## src/rtl/boot_rom_port.sv

```systemverilog
// boot_rom_port: CPU-side load port in front of the 512x32 synchronous boot ROM.
// Accepts byte/half/word loads inside a 2 KiB window, reads the ROM, and
// returns the little-endian lane with sign or zero extension. Writes,
// misaligned accesses, illegal sizes and out-of-window addresses get an
// error response without touching the ROM.
//
// Optional feature: define BOOT_ROM_PORT_PREFETCH_EN to add a one-word
// prefetch buffer that fetches the next sequential word after every load,
// so a sequential fetch that hits the buffer is answered in one cycle.
//
// Handshake: the master raises i_req and holds it (with stable attributes)
// until it sees o_ack; o_ack is a single-cycle strobe that qualifies o_data
// and o_err, which otherwise hold their last response value. The port does
// not look at i_req while responding, and a request still high when the port
// is back in IDLE is taken as a new request.
module boot_rom_port #(
  parameter logic [31:0] ADDR_BASE = 32'h0000_0000
) (
  input  logic        i_clk,
  input  logic        i_rst_n,
  input  logic        i_req,
  input  logic        i_we,
  input  logic [31:0] i_addr,
  input  logic [1:0]  i_size,
  input  logic        i_unsigned,
  output logic [31:0] o_data,
  output logic        o_ack,
  output logic        o_err,
  output logic [8:0]  o_rom_addr,
  input  logic [31:0] i_rom_data
);

  typedef enum logic [2:0] {
    S_IDLE    = 3'd0,
    S_ROM_RD  = 3'd1,
    S_ROM_CAP = 3'd2,
    S_RESP    = 3'd3,
    S_PF_RD   = 3'd4,
    S_PF_CAP  = 3'd5
  } state_t;

  state_t      r_state;
  logic [31:0] r_data;
  logic        r_ack;
  logic        r_err;
  logic [8:0]  r_rom_addr;
  logic [1:0]  r_off;
  logic [1:0]  r_size;
  logic        r_uns;

`ifdef BOOT_ROM_PORT_PREFETCH_EN
  logic [31:0] r_pf_data;
  logic [8:0]  r_pf_tag;
  logic        r_pf_valid;
  logic [8:0]  r_pf_next;
  logic        r_pf_go;
  logic        w_hit;
`endif

  logic        w_err;

  // Select the addressed lane and extend it to 32 bits.
  function automatic logic [31:0] f_extract(input logic [31:0] word,
                                            input logic [1:0]  off,
                                            input logic [1:0]  size,
                                            input logic        uns);
    logic [7:0]  b;
    logic [15:0] h;
    logic [31:0] r;
    case (off)
      2'd0:    b = word[7:0];
      2'd1:    b = word[15:8];
      2'd2:    b = word[23:16];
      default: b = word[31:24];
    endcase
    h = off[1] ? word[31:16] : word[15:0];
    case (size)
      2'd0:    r = uns ? {24'h0, b} : {{24{b[7]}}, b};
      2'd1:    r = uns ? {16'h0, h} : {{16{h[15]}}, h};
      default: r = word;
    endcase
    return r;
  endfunction

  // Classify the incoming request as illegal (answered with an error).
  always_comb begin
    w_err = i_we
          | (i_size == 2'd3)
          | (i_addr[31:11] != ADDR_BASE[31:11])
          | ((i_size == 2'd1) & i_addr[0])
          | ((i_size == 2'd2) & (i_addr[1:0] != 2'b00));
  end

`ifdef BOOT_ROM_PORT_PREFETCH_EN
  // Buffer hit: legal word index matches the valid prefetched tag.
  always_comb begin
    w_hit = r_pf_valid & (r_pf_tag == i_addr[10:2]);
  end
`endif

  // Control FSM with registered response and ROM address outputs.
  always_ff @(posedge i_clk) begin
    if (!i_rst_n) begin
      r_state    <= S_IDLE;
      r_data     <= 32'h0;
      r_ack      <= 1'b0;
      r_err      <= 1'b0;
      r_rom_addr <= 9'h0;
      r_off      <= 2'b00;
      r_size     <= 2'b00;
      r_uns      <= 1'b0;
`ifdef BOOT_ROM_PORT_PREFETCH_EN
      r_pf_data  <= 32'h0;
      r_pf_tag   <= 9'h0;
      r_pf_valid <= 1'b0;
      r_pf_next  <= 9'h0;
      r_pf_go    <= 1'b0;
`endif
    end else begin
      r_ack <= 1'b0;
      case (r_state)
        S_IDLE: begin
          if (i_req) begin
            r_off  <= i_addr[1:0];
            r_size <= i_size;
            r_uns  <= i_unsigned;
            if (w_err) begin
              // Errors never reach the ROM or the prefetch buffer.
              r_data  <= 32'h0;
              r_err   <= 1'b1;
              r_ack   <= 1'b1;
              r_state <= S_RESP;
`ifdef BOOT_ROM_PORT_PREFETCH_EN
              r_pf_go <= 1'b0;
            end else if (w_hit) begin
              r_data    <= f_extract(r_pf_data, i_addr[1:0], i_size, i_unsigned);
              r_err     <= 1'b0;
              r_ack     <= 1'b1;
              r_pf_next <= i_addr[10:2] + 9'd1;
              r_pf_go   <= 1'b1;
              r_state   <= S_RESP;
`endif
            end else begin
              r_rom_addr <= i_addr[10:2];
`ifdef BOOT_ROM_PORT_PREFETCH_EN
              r_pf_next  <= i_addr[10:2] + 9'd1;
              r_pf_go    <= 1'b1;
`endif
              r_state    <= S_ROM_RD;
            end
          end
        end
        S_ROM_RD: begin
          r_state <= S_ROM_CAP;
        end
        S_ROM_CAP: begin
          r_data  <= f_extract(i_rom_data, r_off, r_size, r_uns);
          r_err   <= 1'b0;
          r_ack   <= 1'b1;
          r_state <= S_RESP;
        end
        S_RESP: begin
`ifdef BOOT_ROM_PORT_PREFETCH_EN
          if (r_pf_go) begin
            // 9-bit increment wraps word 511 to word 0.
            r_rom_addr <= r_pf_next;
            r_pf_go    <= 1'b0;
            r_state    <= S_PF_RD;
          end else begin
            r_state <= S_IDLE;
          end
`else
          r_state <= S_IDLE;
`endif
        end
`ifdef BOOT_ROM_PORT_PREFETCH_EN
        S_PF_RD: begin
          r_state <= S_PF_CAP;
        end
        S_PF_CAP: begin
          r_pf_data  <= i_rom_data;
          r_pf_tag   <= r_rom_addr;
          r_pf_valid <= 1'b1;
          r_state    <= S_IDLE;
        end
`endif
        default: begin
          r_state <= S_IDLE;
        end
      endcase
    end
  end

  assign o_data     = r_data;
  assign o_ack      = r_ack;
  assign o_err      = r_err;
  assign o_rom_addr = r_rom_addr;

endmodule
```

## config.mk

```make
export PLATFORM = ihp-sg13g2
export DESIGN_NAME = boot_rom_port
export DESIGN_NICKNAME = d
export VERILOG_FILES = /design/src/rtl/boot_rom_port.sv
export SDC_FILE = /design/constraint.sdc
export NUM_CORES = 1
export LEC_CHECK = 0
export ABC_AREA = 1
export ABC_CLOCK_PERIOD_IN_PS = 2200
export BUFFER_PORTS_ARGS = -buffer_cell sg13g2_buf_2
export CORE_MARGIN = 24
export CORE_UTILIZATION = 40
export DETAILED_ROUTE_END_ITERATION = 12
export PLACE_DENSITY = 0.73
export SLEW_MARGIN = 20
export SYNTH_ARGS = -nofsm -noshare
export SYNTH_HDL_FRONTEND = slang
export SYNTH_SLANG_ARGS = --single-unit
```

## constraint.sdc

```tcl
create_clock -name i_clk -period 2.2 [get_ports i_clk]
set_clock_uncertainty 0.2 [all_clocks]
set_input_delay 0.33 -clock i_clk [delete_from_list [all_inputs] [get_ports i_clk]]
set_output_delay 0.33 -clock i_clk [all_outputs]
set_load 0.02 [all_outputs]
```

## ihp-sg13g2_excerpts/config.mk

```make
# Some lines of ihp-sg13g2/config.mk
# A value set with ?= is a default, which the design's own settings replace.
export DONT_USE_CELLS += \
sg13g2_lgcp_1 \
sg13g2_sighold \
sg13g2_slgcp_1 \
sg13g2_dfrbp_2
export CORE_MARGIN ?= 17.5
export PLACE_DENSITY ?= 0.65
export MIN_ROUTING_LAYER    ?= Metal2
export MAX_ROUTING_LAYER    ?= Metal5
```

## ihp-sg13g2_excerpts/tech.lef

```lef
# Some lines of ihp-sg13g2/lef/sg13g2_tech.lef
LAYER Metal1
  TYPE ROUTING ;
  DIRECTION HORIZONTAL ;
  PITCH 0.42 ;
  WIDTH 0.16 ;
END Metal1
LAYER Metal2
  TYPE ROUTING ;
  DIRECTION VERTICAL ;
  PITCH 0.48 ;
  WIDTH 0.20 ;
END Metal2
LAYER Metal3
  TYPE ROUTING ;
  DIRECTION HORIZONTAL ;
  PITCH 0.42 ;
  WIDTH 0.20 ;
END Metal3
LAYER Metal4
  TYPE ROUTING ;
  DIRECTION VERTICAL ;
  PITCH 0.48 ;
  WIDTH 0.20 ;
END Metal4
LAYER Metal5
  TYPE ROUTING ;
  DIRECTION HORIZONTAL ;
  PITCH 0.42 ;
  WIDTH 0.20 ;
END Metal5
# Some lines of ihp-sg13g2/lef/sg13g2_stdcell.lef
SITE CoreSite
  CLASS CORE ;
  SIZE 0.48 BY 3.78 ;
END CoreSite
```

## ihp-sg13g2_excerpts/setRC.tcl

```tcl
# Some lines of ihp-sg13g2/setRC.tcl
# kohm/um and pF/um, for estimates until the routed wires are extracted.
set_layer_rc -layer Metal2 -resistance 2.53519E-03 -capacitance 1.69121E-04
set_layer_rc -layer Metal3 -resistance 1.54329E-03 -capacitance 1.82832E-04
set_layer_rc -layer Metal4 -resistance 6.31424E-04 -capacitance 1.66454E-04
set_layer_rc -layer Metal5 -resistance 6.84051E-04 -capacitance 8.57431E-05
set_wire_rc -signal -resistance 2.07259E-03 -capacitance 1.73072E-04
set_wire_rc -clock -resistance 2.48603E-03 -capacitance 1.44812E-04
```

## ihp-sg13g2_excerpts/cells.lib

```liberty
/* An excerpt, not the whole library; the values are those that the flow read. Cells: for some kinds
   of gate, the type with the most instances after synthesis of run 1. Some cells of the worst setup
   path after layout of run 1 are included. Some of that path's arcs have their delay table, in
   full. Further tables are examples, with their first few index points only. Everything else is
   left out. */
/* ihp-sg13g2/lib/sg13g2_stdcell_typ_1p20V_25C.lib */
library (sg13g2_stdcell_typ_1p20V_25C) {
  delay_model : table_lookup;
  capacitive_load_unit (1,pf);
  leakage_power_unit : "1pW";
  time_unit : "1ns";
  voltage_unit : "1V";
  nom_temperature : 25;
  nom_voltage : 1.2;
  operating_conditions (sg13g2_stdcell_typ_1p20V_25C) {
    process : 1;
    temperature : 25;
    voltage : 1.2;
  }
  lu_table_template (TIMING_DELAY_7x7ds1) {
    variable_1 : input_net_transition;
    variable_2 : total_output_net_capacitance;
  }
  power_lut_template (passive_POWER_7x1ds1) {
    variable_1 : input_transition_time;
  }
  cell (sg13g2_dfrbpq_1) {
    area : 48.9888;
    cell_leakage_power : 510.516;
    pin (Q) {
      direction : "output";
      function : "IQ";
      timing () {
        related_pin : "CLK";
        timing_sense : non_unate;
        timing_type : rising_edge;
        cell_fall (TIMING_DELAY_7x7ds1) {
          index_1 ("0.0186, 0.0966, 0.174, 0.3294, 0.6408, 1.263, 2.5074");
          index_2 ("0.001, 0.0234, 0.039, 0.0648, 0.108, 0.18, 0.3");
          values ( \
            "0.154285, 0.209118, 0.243731, 0.300859, 0.396453, 0.555453, 0.820278", \
            "0.191894, 0.246853, 0.281603, 0.338701, 0.434144, 0.593605, 0.857955", \
            "0.217177, 0.272107, 0.306819, 0.363899, 0.459339, 0.618299, 0.883161", \
            "0.253708, 0.308658, 0.343414, 0.400468, 0.495945, 0.654813, 0.919667", \
            "0.304544, 0.359502, 0.394272, 0.451322, 0.546755, 0.705678, 0.97054", \
            "0.373717, 0.428682, 0.463415, 0.520528, 0.615938, 0.774976, 1.03977", \
            "0.460282, 0.51517, 0.549932, 0.607023, 0.702482, 0.861511, 1.12629" \
          );
        }
      }
    }
    pin (CLK) {
      direction : "input";
      capacitance : 0.00276968;
      rise_capacitance : 0.00296935;
      fall_capacitance : 0.00253673;
      internal_power () {
        rise_power (passive_POWER_7x1ds1) {
          index_1 ("0.0186, 0.0966");
          values ( \
            "0.0110468, 0.0106605" \
          );
        }
      }
    }
    pin (D) {
      direction : "input";
      capacitance : 0.00141962;
      rise_capacitance : 0.00140953;
      fall_capacitance : 0.00142972;
    }
    pin (RESET_B) {
      direction : "input";
      capacitance : 0.00508666;
      rise_capacitance : 0.00509659;
      fall_capacitance : 0.00507838;
    }
    ff (IQ,IQN) {
      clear : "RESET_B'";
      clocked_on : "CLK";
      next_state : "D";
    }
  }
  cell (sg13g2_inv_1) {
    area : 5.4432;
    cell_leakage_power : 63.0032;
    pin (Y) {
      direction : "output";
      function : "!(A)";
    }
    pin (A) {
      direction : "input";
      capacitance : 0.00286745;
      rise_capacitance : 0.0029192;
      fall_capacitance : 0.00281571;
    }
  }
  cell (sg13g2_nand2_1) {
    area : 7.2576;
    cell_leakage_power : 81.2456;
    pin (Y) {
      direction : "output";
      function : "!(A*B)";
      timing () {
        related_pin : "A";
        timing_sense : negative_unate;
        timing_type : combinational;
        cell_fall (TIMING_DELAY_7x7ds1) {
          index_1 ("0.0186, 0.0966, 0.174, 0.3294, 0.6408, 1.263, 2.5074");
          index_2 ("0.001, 0.0234, 0.039, 0.0648, 0.108, 0.18, 0.3");
          values ( \
            "0.0301493, 0.124142, 0.187883, 0.29313, 0.469409, 0.762919, 1.25192", \
            "0.0529312, 0.165599, 0.230177, 0.335584, 0.511926, 0.805905, 1.2946", \
            "0.0657727, 0.201198, 0.27019, 0.377409, 0.55381, 0.84744, 1.33675", \
            "0.083334, 0.257155, 0.338092, 0.455491, 0.636576, 0.930417, 1.41947", \
            "0.108238, 0.339725, 0.442995, 0.58445, 0.789091, 1.09727, 1.58804", \
            "0.142924, 0.458353, 0.594399, 0.778627, 1.03151, 1.38982, 1.91688", \
            "0.191579, 0.617376, 0.80621, 1.05328, 1.38733, 1.84044, 2.47157" \
          );
        }
      }
    }
    pin (A) {
      direction : "input";
      capacitance : 0.00288593;
      rise_capacitance : 0.00292764;
      fall_capacitance : 0.00284422;
    }
    pin (B) {
      direction : "input";
      capacitance : 0.00297812;
      rise_capacitance : 0.00309603;
      fall_capacitance : 0.0028602;
    }
  }
  cell (sg13g2_nor2_1) {
    area : 7.2576;
    cell_leakage_power : 82.9235;
    pin (Y) {
      direction : "output";
      function : "!(A+B)";
    }
    pin (A) {
      direction : "input";
      capacitance : 0.00304068;
      rise_capacitance : 0.00301218;
      fall_capacitance : 0.00306918;
    }
    pin (B) {
      direction : "input";
      capacitance : 0.00291906;
      rise_capacitance : 0.00299277;
      fall_capacitance : 0.00284534;
    }
  }
  cell (sg13g2_nor2b_1) {
    area : 9.072;
    pin (Y) {
      direction : "output";
      function : "!(A+!B_N)";
      timing () {
        related_pin : "B_N";
        timing_sense : positive_unate;
        timing_type : combinational;
        cell_rise (TIMING_DELAY_7x7ds1) {
          index_1 ("0.0186, 0.0966, 0.174, 0.3294, 0.6408, 1.263, 2.5074");
          index_2 ("0.001, 0.0234, 0.039, 0.0648, 0.108, 0.18, 0.3");
          values ( \
            "0.0718906, 0.203199, 0.292994, 0.441362, 0.689935, 1.10338, 1.79305", \
            "0.105429, 0.236985, 0.327056, 0.475574, 0.724119, 1.13847, 1.82787", \
            "0.126989, 0.258726, 0.348764, 0.49739, 0.746092, 1.15988, 1.85035", \
            "0.15766, 0.290193, 0.380441, 0.529099, 0.777586, 1.19165, 1.88131", \
            "0.199678, 0.335331, 0.425212, 0.574097, 0.822785, 1.23694, 1.92687", \
            "0.257633, 0.399417, 0.489182, 0.638048, 0.887326, 1.3009, 1.99071", \
            "0.33249, 0.488753, 0.578974, 0.728364, 0.977157, 1.39116, 2.08124" \
          );
        }
      }
    }
    pin (A) {
      direction : "input";
      capacitance : 0.00292348;
      rise_capacitance : 0.00299738;
      fall_capacitance : 0.00284958;
    }
    pin (B_N) {
      direction : "input";
      capacitance : 0.00226593;
      rise_capacitance : 0.00229613;
      fall_capacitance : 0.00223574;
    }
  }
}
```

# --- After elaboration in Yosys (flattened, before gate mapping) ---
# Index checks and enable logic that the tools add are counted.
# Widths: inputs -> output; s select.
op_classes:
  eq_ne: 10
  bitwise_logic: 7
  reduce_logical: 9
  muxes: 17
op_table:
  columns: ["cell", "n"]
  rows:
  - ["$mux 32", 4]
  - ["$pmux 32 s2", 2]
  - ["$pmux 8 s3", 1]
  - ["$reduce_bool 21->1", 1]
  - ["$mux 16", 1]
  - ["$pmux 3 s3", 1]
  - ["$eq 2x1->1 const B", 3]
  - ["$eq 2x2->1 const B", 3]
  - ["$reduce_and 3->1", 2]
  - ["$logic_not 2->1", 2]
  - ["$mux 1", 4]
  - ["$ne 2x2->1 const B", 2]
  - ["$or 1x1->1", 4]
  - ["$pmux 1 s2", 2]
  - ["$reduce_bool 2->1", 2]
  - ["$eq 3x1->1 const B", 1]
  - ["$eq 3x2->1 const B", 1]
  - ["$logic_not 3->1", 1]
  - ["$mux 3", 1]
  - ["$and 1x1->1", 2]
  - ["$mux 2", 1]
  - ["$reduce_and 2->1", 1]
  - ["$not 1->1", 1]
word_totals:
  inputBits: 71
  word_cells: 51
  register_bits: 51
  out_inout_bits: 43

# --- Depth between registers and ports, before layout ---
# Gate-level depths: netlist of run 1.
logic_depth:
  depth_word: 8
  mapped_depth: 12
  mapped_depth_nobuf: 10

# --- Worst setup path after synthesis of run 1 ---
# No wires, ideal clock.
synth_path:
  path_kind: "in2reg"
  start: "input port i_addr[31]"
  end: "register r_rom_addr[1], in the netlist o_rom_addr[1]"
  setup_ns: 0.123
  slack_ns: 0.818
  stages: 8
  required_time_ns: 1.877
  arrival_ns: 1.058
  path_buffers: 1
  cell_sequence: "nor2_1 > nand2_1 > nor2_1 > nand2_1 > nor3_2 > buf_8 > o21ai_1 > a21oi_1"
synth_between:
  elab_chain_cells: 6
synth_lines:
  columns: ["element", "line", "rtl"]
  rows:
  - ["start: declaration", "23", "input logic [31:0] i_addr,"]
  - ["$reduce_bool 21->1", "89", "| (i_addr[31:11] != ADDR_BASE[31:11])"]
  - ["$or 1x1->1", "89", null]
  - ["$or 1x1->1", "90", "| ((i_size == 2'd1) & i_addr[0])"]
  - ["$or 1x1->1", "91", "| ((i_size == 2'd2) & (i_addr[1:0] != 2'b00));"]
  - ["$not 1->1 (no source line)", null, null]
  - ["$reduce_and 3->1 (no source line)", null, null]
  - ["end signal: assignment", "144", "r_rom_addr <= i_addr[10:2];"]
  - ["end: declaration", "46", "logic [8:0] r_rom_addr;"]
# Every way passes these cells.
# A chain may end at the register's enable or synchronous reset.

# --- Worst setup path after layout of run 1 ---
layout_path:
  start: "register r_state[0]"
  end: "register r_data[9], in the netlist o_data[9]"
layout_between:
  elab_chain_cells: 3
  elab_cells_between_ends: 7
  classes_between: "eq/ne: 3; mux: 1; reduce/logical: 3"
layout_lines:
  columns: ["element", "line", "rtl"]
  rows:
  - ["start: declaration", "42", "state_t r_state;"]
  - ["start signal: assignment", "104", "r_state <= S_IDLE;"]
  - ["start signal: assignment", "132", "r_state <= S_RESP;"]
  - ["start signal: assignment", "149", "r_state <= S_ROM_RD;"]
  - ["$eq 3x2->1 or $logic_not 3->1 (tied branches)", "121", "case (r_state)"]
  - ["$reduce_bool 2->1 (no source line) or $ne 2x2->1 (tied branches)", null, null]
  - ["$reduce_and 3->1 (no source line)", null, null]
  - ["end signal: assignment", "157", "r_data <= f_extract(i_rom_data, r_off, r_size, r_uns);"]
  - ["end: declaration", "43", "logic [31:0] r_data;"]
# Parallel ways exist; a longest one is shown, timed or not.

# --- The excerpt's cells in the synthesized netlist of run 1 ---
synth_cells_by_type:
  columns: ["cell", "n", "area_um2"]
  rows:
  - ["nand2_1", 70, 508.0]
  - ["inv_1", 61, 332.0]
  - ["nor2_1", 52, 377.4]
  - ["dfrbpq_1", 50, 2449.4]
  - ["nor2b_1", 24, 217.7]
  - ["other types (17)", 170, 1719.3]
  - ["total", 427, 5604.0]

# --- Slew, load and delay along the final worst setup path of run 1 ---
# Loads are pin plus wire capacitance. Wire resistance can move a delay away from a plain table lookup.
layout_path_start:
  path_kind: "reg2reg"
  launch_clk_at_ns: 0.2260
layout_path_arcs:
  columns: ["cell", "arc", "edges", "wire_delay_in_ns", "in_slew_ns", "load_pF", "cell_delay_ns"]
  rows:
  - ["dfrbpq_1", "CLK->Q", "rise->fall", 0.0000, 0.0448, 0.0237, 0.2223]
  - ["nor2_1", "B->Y", "fall->rise", 0.0003, 0.0786, 0.0074, 0.0935]
  - ["nand2_1", "A->Y", "rise->fall", 0.0000, 0.0852, 0.0334, 0.2006]
  - ["inv_1", "A->Y", "fall->rise", 0.0001, 0.1972, 0.0025, 0.0589]
  - ["nor2b_1", "B_N->Y", "rise->rise", 0.0000, 0.0485, 0.0209, 0.2014]
  - ["buf_1", "A->X", "rise->rise", 0.0004, 0.1871, 0.0328, 0.1994]
  - ["buf_1", "A->X", "rise->rise", 0.0005, 0.1398, 0.0322, 0.1857]
  - ["nor3_1", "C->Y", "rise->fall", 0.0002, 0.1372, 0.0035, 0.0633]
  - ["nor2b_1", "A->Y", "fall->rise", 0.0000, 0.0461, 0.0055, 0.0712]
  - ["nor2_1", "B->Y", "rise->fall", 0.0000, 0.0665, 0.0027, 0.0401]
layout_path_end:
  arrival_ns: 1.5640
  required_time_ns: 2.1154
  slack_ns: 0.5515

==> metrics.cfg, run 1 <==
[hold_path]
holdPathEnd=o_rom_addr[1]
hold_depth=3
holdCritStartpoint=i_addr[3]
hp-class=input port to flip-flop

[sta]
period_needed_ps=1650
setup_viol=0
period_share_pct=74.9
rsz0062_at_grt=no
max_slew_margin_pct=87.5
worst_pin_slew_ps=313
maxSlewViolCount=0
fmax_mhz=607
finalSetupTns_ps=0
hold_violations=0
drv_fanout=0

[synth]
synth_xor_xnor_area_share_pct=0
yosysTopAreaCellShare_pct=43.7
synth_top_cell_by_area=dfrbpq_1
ys_seq_area_share_pct=43.7
synth_comb_area_leader=simple AND/OR/NAND/NOR gates
synth_ff_type=dfrbpq_1
synth_compound_area_share_pct=15.2
synthTopCellsByArea=dfrbpq_1, nand2_1, nor2_1
synthMuxAreaShare_pct=0
syn-cell-area_um2=5600
yosys_warnings=1
avgSynthCellArea_um2=13.1
synth_common_cells=nand2_1, inv_1, nor2_1
yosysMostFrequentCell=nand2_1
synth_simple_gate_area_share_pct=30.4
syn_inst=427
synth_cell_type_count=22
ys_seq_elements=50

[routing]
metal2_length_um=6660
ant_nets=0
drt_first_pass_iters=4
drt_iter0_markers=119
wl_metal3_um=6440
drc=0
via_count=3040
wl_per_cell_um=21.8
wl_metal4_um=213
routed_wirelength_um=13400
vias_per_cell=4.96

[setup_path]
crit_path_max_incr_delay_ps=220
r2r_slack_ps=550
worst_setup_path_end_kind=flip-flop
crit_chain=nor2_1 > nand2_1 > inv_1 > nor2b_1 > buf_1 > buf_1 > nor3_1 > nor2b_1 > nor2_1
cp_slowest_cell=dfrbpq_1
path_delay_family=simple AND/OR/NAND/NOR gates
cp.arrival_ps=1560
critPathRequiredTime_ps=2120
worst-path-buf-inv=3
worst_setup_path_start_kind=flip-flop
path_class=flip-flop to flip-flop
r2r_end=o_data[9]
crit_fanout=8
rr_worst_depth=9
regToRegStartpoint=r_state[0]

[status]
status=completed

[clock_network]
cts_buffers=9
path_clk_slew_ps=50
cts-resized-gates=0
cts_setup_buffers=0
clock_latency_ps=230
cts_root_buf=buf_4
ctsHtreeMaxLevel=3
hold_buffers=0
cts.sinks=50
cts_tree=done
cts.path.max_buffers=2

[global_route]
grt_pass1_vias=3180
grt_start_max_net_pins=9
gr-total-overflow=0
track_usage_pct=6.57
grt_pass1_wl_um=20800
antenna_found_initial=0

[cells_and_area]
n_antenna_cell=0
syn_to_final_growth_pct=27.4
utilization_pct=53.3
nets=680
layout-drive-gt1-share_pct=24.5
fill_cells=836

[power]
p_per_area_nw_per_um2=293
pwr-share-clk_pct=17.4
pwr-share-seq_pct=63.3
p_sw_share_pct=22.5
p_int_w=0.00162
total_leakage_power_nw=413
peakVddDrop_mv=4.35
switchingPower_w=0.000470
pwr-share-comb_pct=19.3

[floorplanning]
die_h_um=166
core_area_um2=13400
nWellTaps=0
die_x_um=166
start_util_pct=41.9
io_pins=114
row_count=30
dieArea_um2=27700

[place]
dp_hpwl_um=11500
globalplace.congestion=0.596
portBuffers=113

[run]
max_cap_viol_count=0

==> metrics by stage <==
step | std cells | hold slack [ps] | instance area (um^2) | total power, W | setup WS [ps]
floorplan | 476 | 90.3 | 5960 | 0.00161 | 818
global placement | 598 | 110 | 6980 | 0.00174 | 484
detailed placement | 598 | 112 | 6980 | 0.00174 | 407
CTS | 613 | 35.6 | 7140 | 0.00211 | 535
global route | 613 | 26.5 | 7140 | 0.00219 | 321
finish | 613 | 53.1 | 7140 | 0.00209 | 551
==> worst max path at each step <==
stage	from	slack [ps]	endpoint	cells after the start
2_1_floorplan	i_addr[31]	820	o_rom_addr[1]	8
3_3_place_gp	i_addr[26]	480	o_data[1]	12
3_5_place_dp	i_addr[26]	410	o_data[4]	12
4_1_cts	r_state[0]	530	o_data[9]	9
5_1_grt	r_state[0]	320	o_data[3]	9
6_report	r_state[0]	550	o_data[9]	9
==> layer usage <==
| metal | up-vias | part of all wire, % | global-route usage [%] |
|---|---|---|---|
| Metal4 | 4 | 1.6 | 0 |
| Metal3 | 37 | 48 | 11.3 |
| Metal5 | - | 0.55 | 0 |
| Metal1 | 1715 | - | - |
| Metal2 | 1284 | 50 | 15.4 |
==> worst reg2reg max path, stage delays in order (launching register included) <==
cell and delay (ps):
dfrbpq_1 220, nor2_1 90, nand2_1 200, inv_1 60
nor2b_1 200, buf_1 200, buf_1 190, nor3_1 60
nor2b_1 70, nor2_1 40
==> final cells by class <==
| class | instances | area [um^2] | area share [%] |
|---|---|---|---|
| multi-input cells | 289 | 2550 | 35.8 |
| clock buffers | 9 | 131 | 1.83 |
| inverters | 62 | 339 | 4.75 |
| tie cells | 50 | 363 | 5.08 |
| flip-flops and latches | 50 | 2450 | 34.3 |
| repair buffers | 147 | 1270 | 17.8 |
| clock inverters | 6 | 32.7 | 0.457 |
==> state kept, by name, indices dropped and copies added (netlist names) <==
| signal | count |
|---|---|
| o_ack | 1 |
| r_off | 2 |
| r_state | 2 |
| r_uns | 1 |
| o_rom_addr | 9 |
| r_size | 2 |
| o_data | 32 |
| o_err | 1 |
==> cell usage in the layout (no fill, tap or decap) <==
cell / n
buf_2: 113
nor2b_2: 10
nor2b_1: 24
nand3_1: 4
nand2b_1: 2
inv_2: 1
a21oi_1: 24
tiehi: 50
inv_1: 67
nor2_1: 52
a22oi_1: 19
buf_4: 9
o21ai_1: 31
a21oi_2: 10
buf_1: 34
nor3_1: 35
nor2_2: 2
nand2_2: 3
nand3b_1: 1
dfrbpq_1: 50
nand2_1: 70
nor3_2: 2
==> cell families (layout without fill, tap and decap cells) <==
kind of cell	count (synthesis)	after routing
AO/OA/AOI/OAI	84	84
buffers and inverters	87	224
flip-flops	50	50
other	1	50
AND/OR/NAND/NOR	205	205
==> power by group through the flow <==
| stage | Combinational [W] | Clock [W] | Sequential [W] |
|---|---|---|---|
| finish | 0.000404 | 0.000363 | 0.00132 |
| global route | 0.000454 | 0.000412 | 0.00133 |
| CTS | 0.000404 | 0.000378 | 0.00132 |
| detailed placement | 0.000403 | 0 | 0.00134 |
| global placement | 0.000398 | 0 | 0.00134 |
| floorplan | 0.000246 | 0 | 0.00136 |
Note: power is estimated with default switching activity, not from simulation.
==> run 2: changes to the inputs <==
Settings changed: ABC_CLOCK_PERIOD_IN_PS 2200 to 1300, PLACE_DENSITY 0.73 to 0.76.
Clock period 2.2 ns to 1.3 ns, I/O delays scaled along.
==> run 2 against run 1 <==
First-iteration DRC count rose by 34%; cell area rose by 11%; sequential share of layout area fell by 3.3 points; critical path type unchanged; register-to-register slack got worse by 520 ps.
==> metrics.cfg, run 2 (synthesis results as in run 1) <==
[cells_and_area]
nets=737  ; +8.4%
regArea_um2=2460  ; +0.44%
multi_input_area_um2=2590  ; +1.5%
largest_reg_flops=32  ; unchanged
final_area_um2=7930  ; +11%
fin_cells=670  ; +9.3%
layout_common_cells=buf_2, nand2_1, inv_1
layout-drive-gt1-share_pct=29.7  ; +5.2 points
final_common_cell=buf_2
fill_cells=770  ; -7.9%
syn_to_final_growth_pct=41.6
n_antenna_cell=0  ; unchanged

[sta]
period_needed_ps=1270  ; -381 ps
period_share_pct=97.5  ; +23 points
setup_viol=0  ; unchanged
max_slew_margin_pct=92.8  ; +5.3 points
layout_setup_ws_ps=32.7  ; -519 ps
fmax_mhz=789  ; +30%
worst_pin_slew_ps=181  ; -132 ps
maxSlewViolCount=0  ; unchanged
drv_fanout=0  ; unchanged
rsz0062_at_grt=yes
hold_violations=0  ; unchanged

[routing]
ant_nets=0  ; unchanged
wl_per_cell_um=21.9  ; +0.45%
routed_wirelength_um=14700  ; +9.8%
vias_per_cell=5.01  ; +1.1%
drt_first_pass_iters=4  ; unchanged
drc=0  ; unchanged
drt_iter0_markers=159  ; +34%
via_count=3358  ; +10%

[floorplanning]
row_count=30  ; unchanged
io_pins=114  ; unchanged
die_x_um=166  ; unchanged
nWellTaps=0  ; unchanged
dieArea_um2=27700  ; unchanged
die_h_um=166  ; unchanged
core_area_um2=13400  ; unchanged
start_util_pct=41.9  ; unchanged

[power]
switchingPower_w=0.000835  ; +78%
p_per_area_nw_per_um2=465  ; +59%
p_int_w=0.00285  ; +76%
total_leakage_power_nw=381  ; -7.9%
pwr-share-comb_pct=22.5  ; +3.2 points
p_sw_share_pct=22.6  ; +0.16 points
peakVddDrop_mv=5.34  ; +23%
pwr-share-seq_pct=60.9  ; -2.4 points
pwr-share-clk_pct=16.6  ; -0.8 points
p_total_w=0.00369  ; +76%

[global_route]
grt_start_max_net_pins=9  ; unchanged
track_usage_pct=6.92  ; +0.35 points
grt_pass1_wl_um=22000  ; +5.5%
gr-total-overflow=0  ; unchanged
antenna_found_initial=0  ; unchanged
grt_pass1_vias=3311  ; +4.1%

[clock_network]
clock_latency_ps=230  ; about the same
cts_root_buf=buf_4
cts.sinks=50  ; unchanged
cts_tree=done
path_clk_slew_ps=50  ; about the same
cts.path.max_buffers=2  ; unchanged
cts_buffers=9  ; unchanged
ctsHtreeMaxLevel=3  ; unchanged

[hold_path]
hp-class=input port to flip-flop

[setup_path]
path_delay_family=simple AND/OR/NAND/NOR gates
worst-path-buf-inv=2  ; -1
cp_slowest_cell=dfrbpq_2
path_class=flip-flop to flip-flop
crit_path_max_incr_delay_ps=200  ; -20 ps
cp.arrival_ps=1180  ; -380 ps
crit_chain=inv_1 > nand2_1 > nor2_2 > nand2_1 > nand3_1 > nand2_2 > buf_1 > a21oi_1 > nor2_1 > nor2b_1
crit_top_cell=nand2_1
critPathRequiredTime_ps=1210  ; -910 ps
crit_fanout=7  ; -1
worst_setup_path_start_kind=flip-flop
worst_setup_path_end_kind=flip-flop

[place]
portBuffers=113  ; unchanged
dp.cells=631  ; +5.5%
dp_slack_ps=-244  ; -651 ps
placed_area_um2=7330  ; +5.0%
globalplace.congestion=0.603  ; +1.1%
dp_hpwl_um=12000  ; +4.1%

[run]
max_cap_viol_count=0  ; unchanged

[status]
status=completed

## run 2: timing repair
item	CTS	global route
hold buffers	12	0
pin swaps	1	15
setup buffers	0	12
endpoints found under the hold margin	11	0
resized for setup	7	31
endpoints found under the setup margin	19	36
## run 2: power groups by stage
stage                     Clock (W)  Sequential [W]  Combinational (W)
after floorplan                   0         0.00231           0.000417
after global placement            0         0.00227           0.000729
after detailed placement          0         0.00227           0.000746
after CTS                  0.000642         0.00224           0.000773
after global routing       0.000697         0.00225           0.000912
final                      0.000613         0.00224           0.000830
## run 2: path summary, 6_finish.rpt
path	slack, ps	to	cells after the start	start
max	30	o_data[16]	10	r_size[1]
min	40	r_off[0]	4	i_addr[0]
max reg2reg	30	o_data[16]	10	r_size[1]
min reg2reg	100	r_state[0]	1	r_state[0]
## run 2: worst reg2reg max path: cells and delay by family (launching register included)
family	cells	stage delay [ps]
buf+inv	2	140
compound gates	1	60
simple gates	7	540
flops	1	200
## run 2: final cells by class
cell class / count / share of cell area [%]
clock buffer: 9 / 1.65
clock inverter: 6 / 0.412
inverter: 62 / 4.32
multi-input combinational: 289 / 32.7
sequential: 50 / 31.0
tie: 50 / 4.57
timing repair buffer: 204 / 25.4
## run 2: metrics by stage
| stage | setup TNS (ps) | utilization, % | hold slack [ps] |
|---|---|---|---|
| final | 0 | 59.3 | 36.6 |
| after global placement | -1520 | 54.7 | 101 |
| after CTS | 0 | 57.5 | 20.5 |
| after floorplan | 0 | - | 90.3 |
| after detailed placement | -4560 | 54.7 | 102 |
| after global routing | -685 | 59.3 | 19.5 |
## run 2: routing by layer
layer	up-vias	global-route usage [%]	routed length (um)	part of all wire, %
Metal5	-	0	0	0
Metal4	0	0	418	2.8
Metal3	85	11.8	6880	47
Metal2	1446	16.3	7400	50
Metal1	1827	-	-	-
==> run 3: changes to the inputs <==
Settings changed: BUFFER_PORTS_ARGS -buffer_cell sg13g2_buf_2 to -buffer_cell sg13g2_buf_1, CAP_MARGIN set to 20.
==> run 3 against run 2 <==
Combinational power is 3.5% lower; sequential power hardly changed; non-clock buffer count is 13 lower; flip-flop and latch count stayed put; register-to-register slack worse by 30 ps; cell count is 1.9% lower; utilization is 2.3 points lower; via count is 3.1% lower; maximum frequency is 2.4% lower; largest power group unchanged; highest routed layer unchanged.
==> metrics.cfg, run 3 (synthesis results as in run 1) <==
[sta]
rsz0062_at_grt=yes
drv_fanout=0  ; unchanged
hold_violations=0  ; unchanged
setup_viol=0  ; unchanged
maxSlewViolCount=0  ; unchanged
fmax_mhz=770  ; -2.4%
layout_setup_ws_ps=1.88  ; -30.8 ps
period_needed_ps=1300  ; +30.8 ps
whs_ps=35.1  ; -1.55 ps
period_share_pct=99.9  ; +2.4 points
worst_pin_slew_ps=188  ; +6.61 ps
max_slew_margin_pct=92.5  ; -0.26 points

[cells_and_area]
final_common_cell=buf_1
regArea_um2=2460  ; unchanged
layout_common_cells=buf_1, inv_1, nand2_1
nets=724  ; -1.8%
layout-drive-gt1-share_pct=14.2  ; -16 points
multi_input_area_um2=2640  ; +1.8%
n_antenna_cell=0  ; unchanged
largest_reg_flops=32  ; unchanged
fin_cells=657  ; -1.9%
syn_to_final_growth_pct=36.0
final_area_um2=7620  ; -4.0%
fill_cells=798  ; +3.6%

[power]
switchingPower_w=0.000838  ; +0.44%
pwr-share-clk_pct=16.7  ; about the same
pwr-share-seq_pct=61.4  ; +0.5 points
total_leakage_power_nw=389  ; +2.3%
pwr-share-comb_pct=21.9  ; -0.6 points
p_per_area_nw_per_um2=480  ; +3.2%
p_sw_share_pct=22.9  ; +0.30 points
p_int_w=0.00282  ; -1.3%
peakVddDrop_mv=7.28  ; +36%

[floorplanning]
start_util_pct=41.9  ; unchanged
nWellTaps=0  ; unchanged
die_x_um=166  ; unchanged
die_h_um=166  ; unchanged
row_count=30  ; unchanged
io_pins=114  ; unchanged
core_area_um2=13400  ; unchanged
dieArea_um2=27700  ; unchanged

[global_route]
antenna_found_initial=0  ; unchanged
grt_start_max_net_pins=9  ; unchanged
grt_pass1_vias=3381  ; +2.1%
metal4_usage_pct=0.0160  ; +0.016 points
metal2_usage_pct=16.5  ; +0.18 points
grt_pass1_wl_um=22200  ; +0.95%
track_usage_pct=6.97  ; +0.053 points
use_metal3_pct=11.8  ; +0.037 points
grt_most_used_layer=Metal2
gr-total-overflow=0  ; unchanged

[place]
portBuffers=113  ; unchanged
globalplace.congestion=0.621  ; +3.0%
placed_area_um2=7060  ; -3.6%
dp_hpwl_um=11900  ; -0.66%
dp_slack_ps=-134  ; +110 ps
dp.cells=624  ; -1.1%

[setup_path]
crit_top_cell=nand2_2
crit_fanout=8  ; +1
critPathRequiredTime_ps=1210  ; about the same
crit_end=o_data[22]
cp_slowest_cell=dfrbpq_2
regToRegStartpoint=r_off[0]
crit_chain=inv_1 > nor3_2 > nand2_2 > nand3_1 > nand2_2 > buf_8 > a21oi_2 > nor2_2 > nor2b_2
worst_setup_path_end_kind=flip-flop
startpoint=r_off[0]
path_class=flip-flop to flip-flop
crit_path_max_incr_delay_ps=200  ; about the same
r2r_end=o_data[22]
cp.arrival_ps=1210  ; +30 ps
worst_setup_path_start_kind=flip-flop
rr_worst_depth=9  ; -1
r2r_slack_ps=2  ; -30 ps

[clock_network]
cts_root_buf=buf_4
ctsHtreeMaxLevel=3  ; unchanged
cts_buffers=9  ; unchanged
clock_latency_ps=230  ; about the same
cts_tree=done
cts.sinks=50  ; unchanged
cts.path.max_buffers=2  ; unchanged
path_clk_slew_ps=50  ; about the same

[routing]
routed_wirelength_um=14500  ; -1.1%
drt_iter0_markers=210  ; +32%
drt_first_pass_iters=4  ; unchanged
drc=0  ; unchanged
vias_per_cell=4.95  ; -1.2%
wl_per_cell_um=22.1  ; +0.88%
via_count=3254  ; -3.1%
ant_nets=0  ; unchanged

[hold_path]
hp-class=input port to flip-flop

[run]
max_cap_viol_count=0  ; unchanged

[status]
status=completed

-- run 3: changes by cell type in the layout (fill, tap and decap cells not counted), moves of 3 or more --
cell	previous run	this run
nor2_1	50	44
nand2_2	7	13
buf_1	47	155
buf_4	16	13
nor2_2	4	10
buf_2	131	15
nand2_1	66	60
-- run 3: area by class of cell --
cell class | instances | share of cell area, %
Clock inverter | 6 | 0.429
Sequential cell | 50 | 32.3
Clock buffer | 9 | 1.71
Multi-Input combinational cell | 289 | 34.6
Timing Repair Buffer | 191 | 21.6
Tie cell | 50 | 4.76
Inverter | 62 | 4.60
-- run 3: timing repair --
action / in CTS / in global routing
pin swaps: 1 / 13
endpoints found under the setup margin: 19 / 43
gates cloned: 0 / 0
setup buffers: 0 / 8
endpoints found under the hold margin: 10 / 0
resized for setup: 5 / 44
hold buffers: 10 / 0
-- run 3: through the flow --
step	utilization, %	TNS, ps	power [W]
2_1_floorplan	-	0	0.00272
3_3_place_gp	52.7	-2440	0.00295
3_5_place_dp	52.7	-3230	0.00298
4_1_cts	55.2	0	0.00362
5_1_grt	56.9	-514	0.00384
6_report	56.9	0	0.00366
-- run 3: layer usage --
metal | routed length (um) | part of all wire [%] | vias to the layer above
Metal1 | - | - | 1809
Metal2 | 7180 | 49 | 1366
Metal3 | 6850 | 47 | 79
Metal4 | 508 | 3.5 | 0
Metal5 | 0 | 0 | -
-- run 3: worst max-delay path, delay by kind of cell, from the launching register on --
kind / cells / cell delay, ps
AO/OA/AOI/OAI: 1 / 90
buffers and inverters: 2 / 190
flip-flops: 1 / 200
AND/OR/NAND/NOR: 6 / 500
-- run 3: worst min path at each step --
stage / startpoint / end / slack (ps) / depth (start not counted)
final: i_req / r_state[0] / 40 / 3
after global routing: i_addr[0] / r_off[0] / 40 / 4
after CTS: i_req / r_state[0] / 5 / 3
after detailed placement: r_state[0] / o_ack / 90 / 1
after global placement: r_state[0] / o_ack / 90 / 1
after floorplan: r_state[0] / o_ack / 90 / 1
-- run 3: power by group through the flow --
stage / clock network (W) / registers (W) / logic (W)
2_1_floorplan: 0 / 0.00231 / 0.000417
6_report: 0.000610 / 0.00225 / 0.000801
3_5_place_dp: 0 / 0.00227 / 0.000708
3_3_place_gp: 0 / 0.00227 / 0.000689
4_1_cts: 0.000647 / 0.00224 / 0.000732
5_1_grt: 0.000701 / 0.00225 / 0.000892
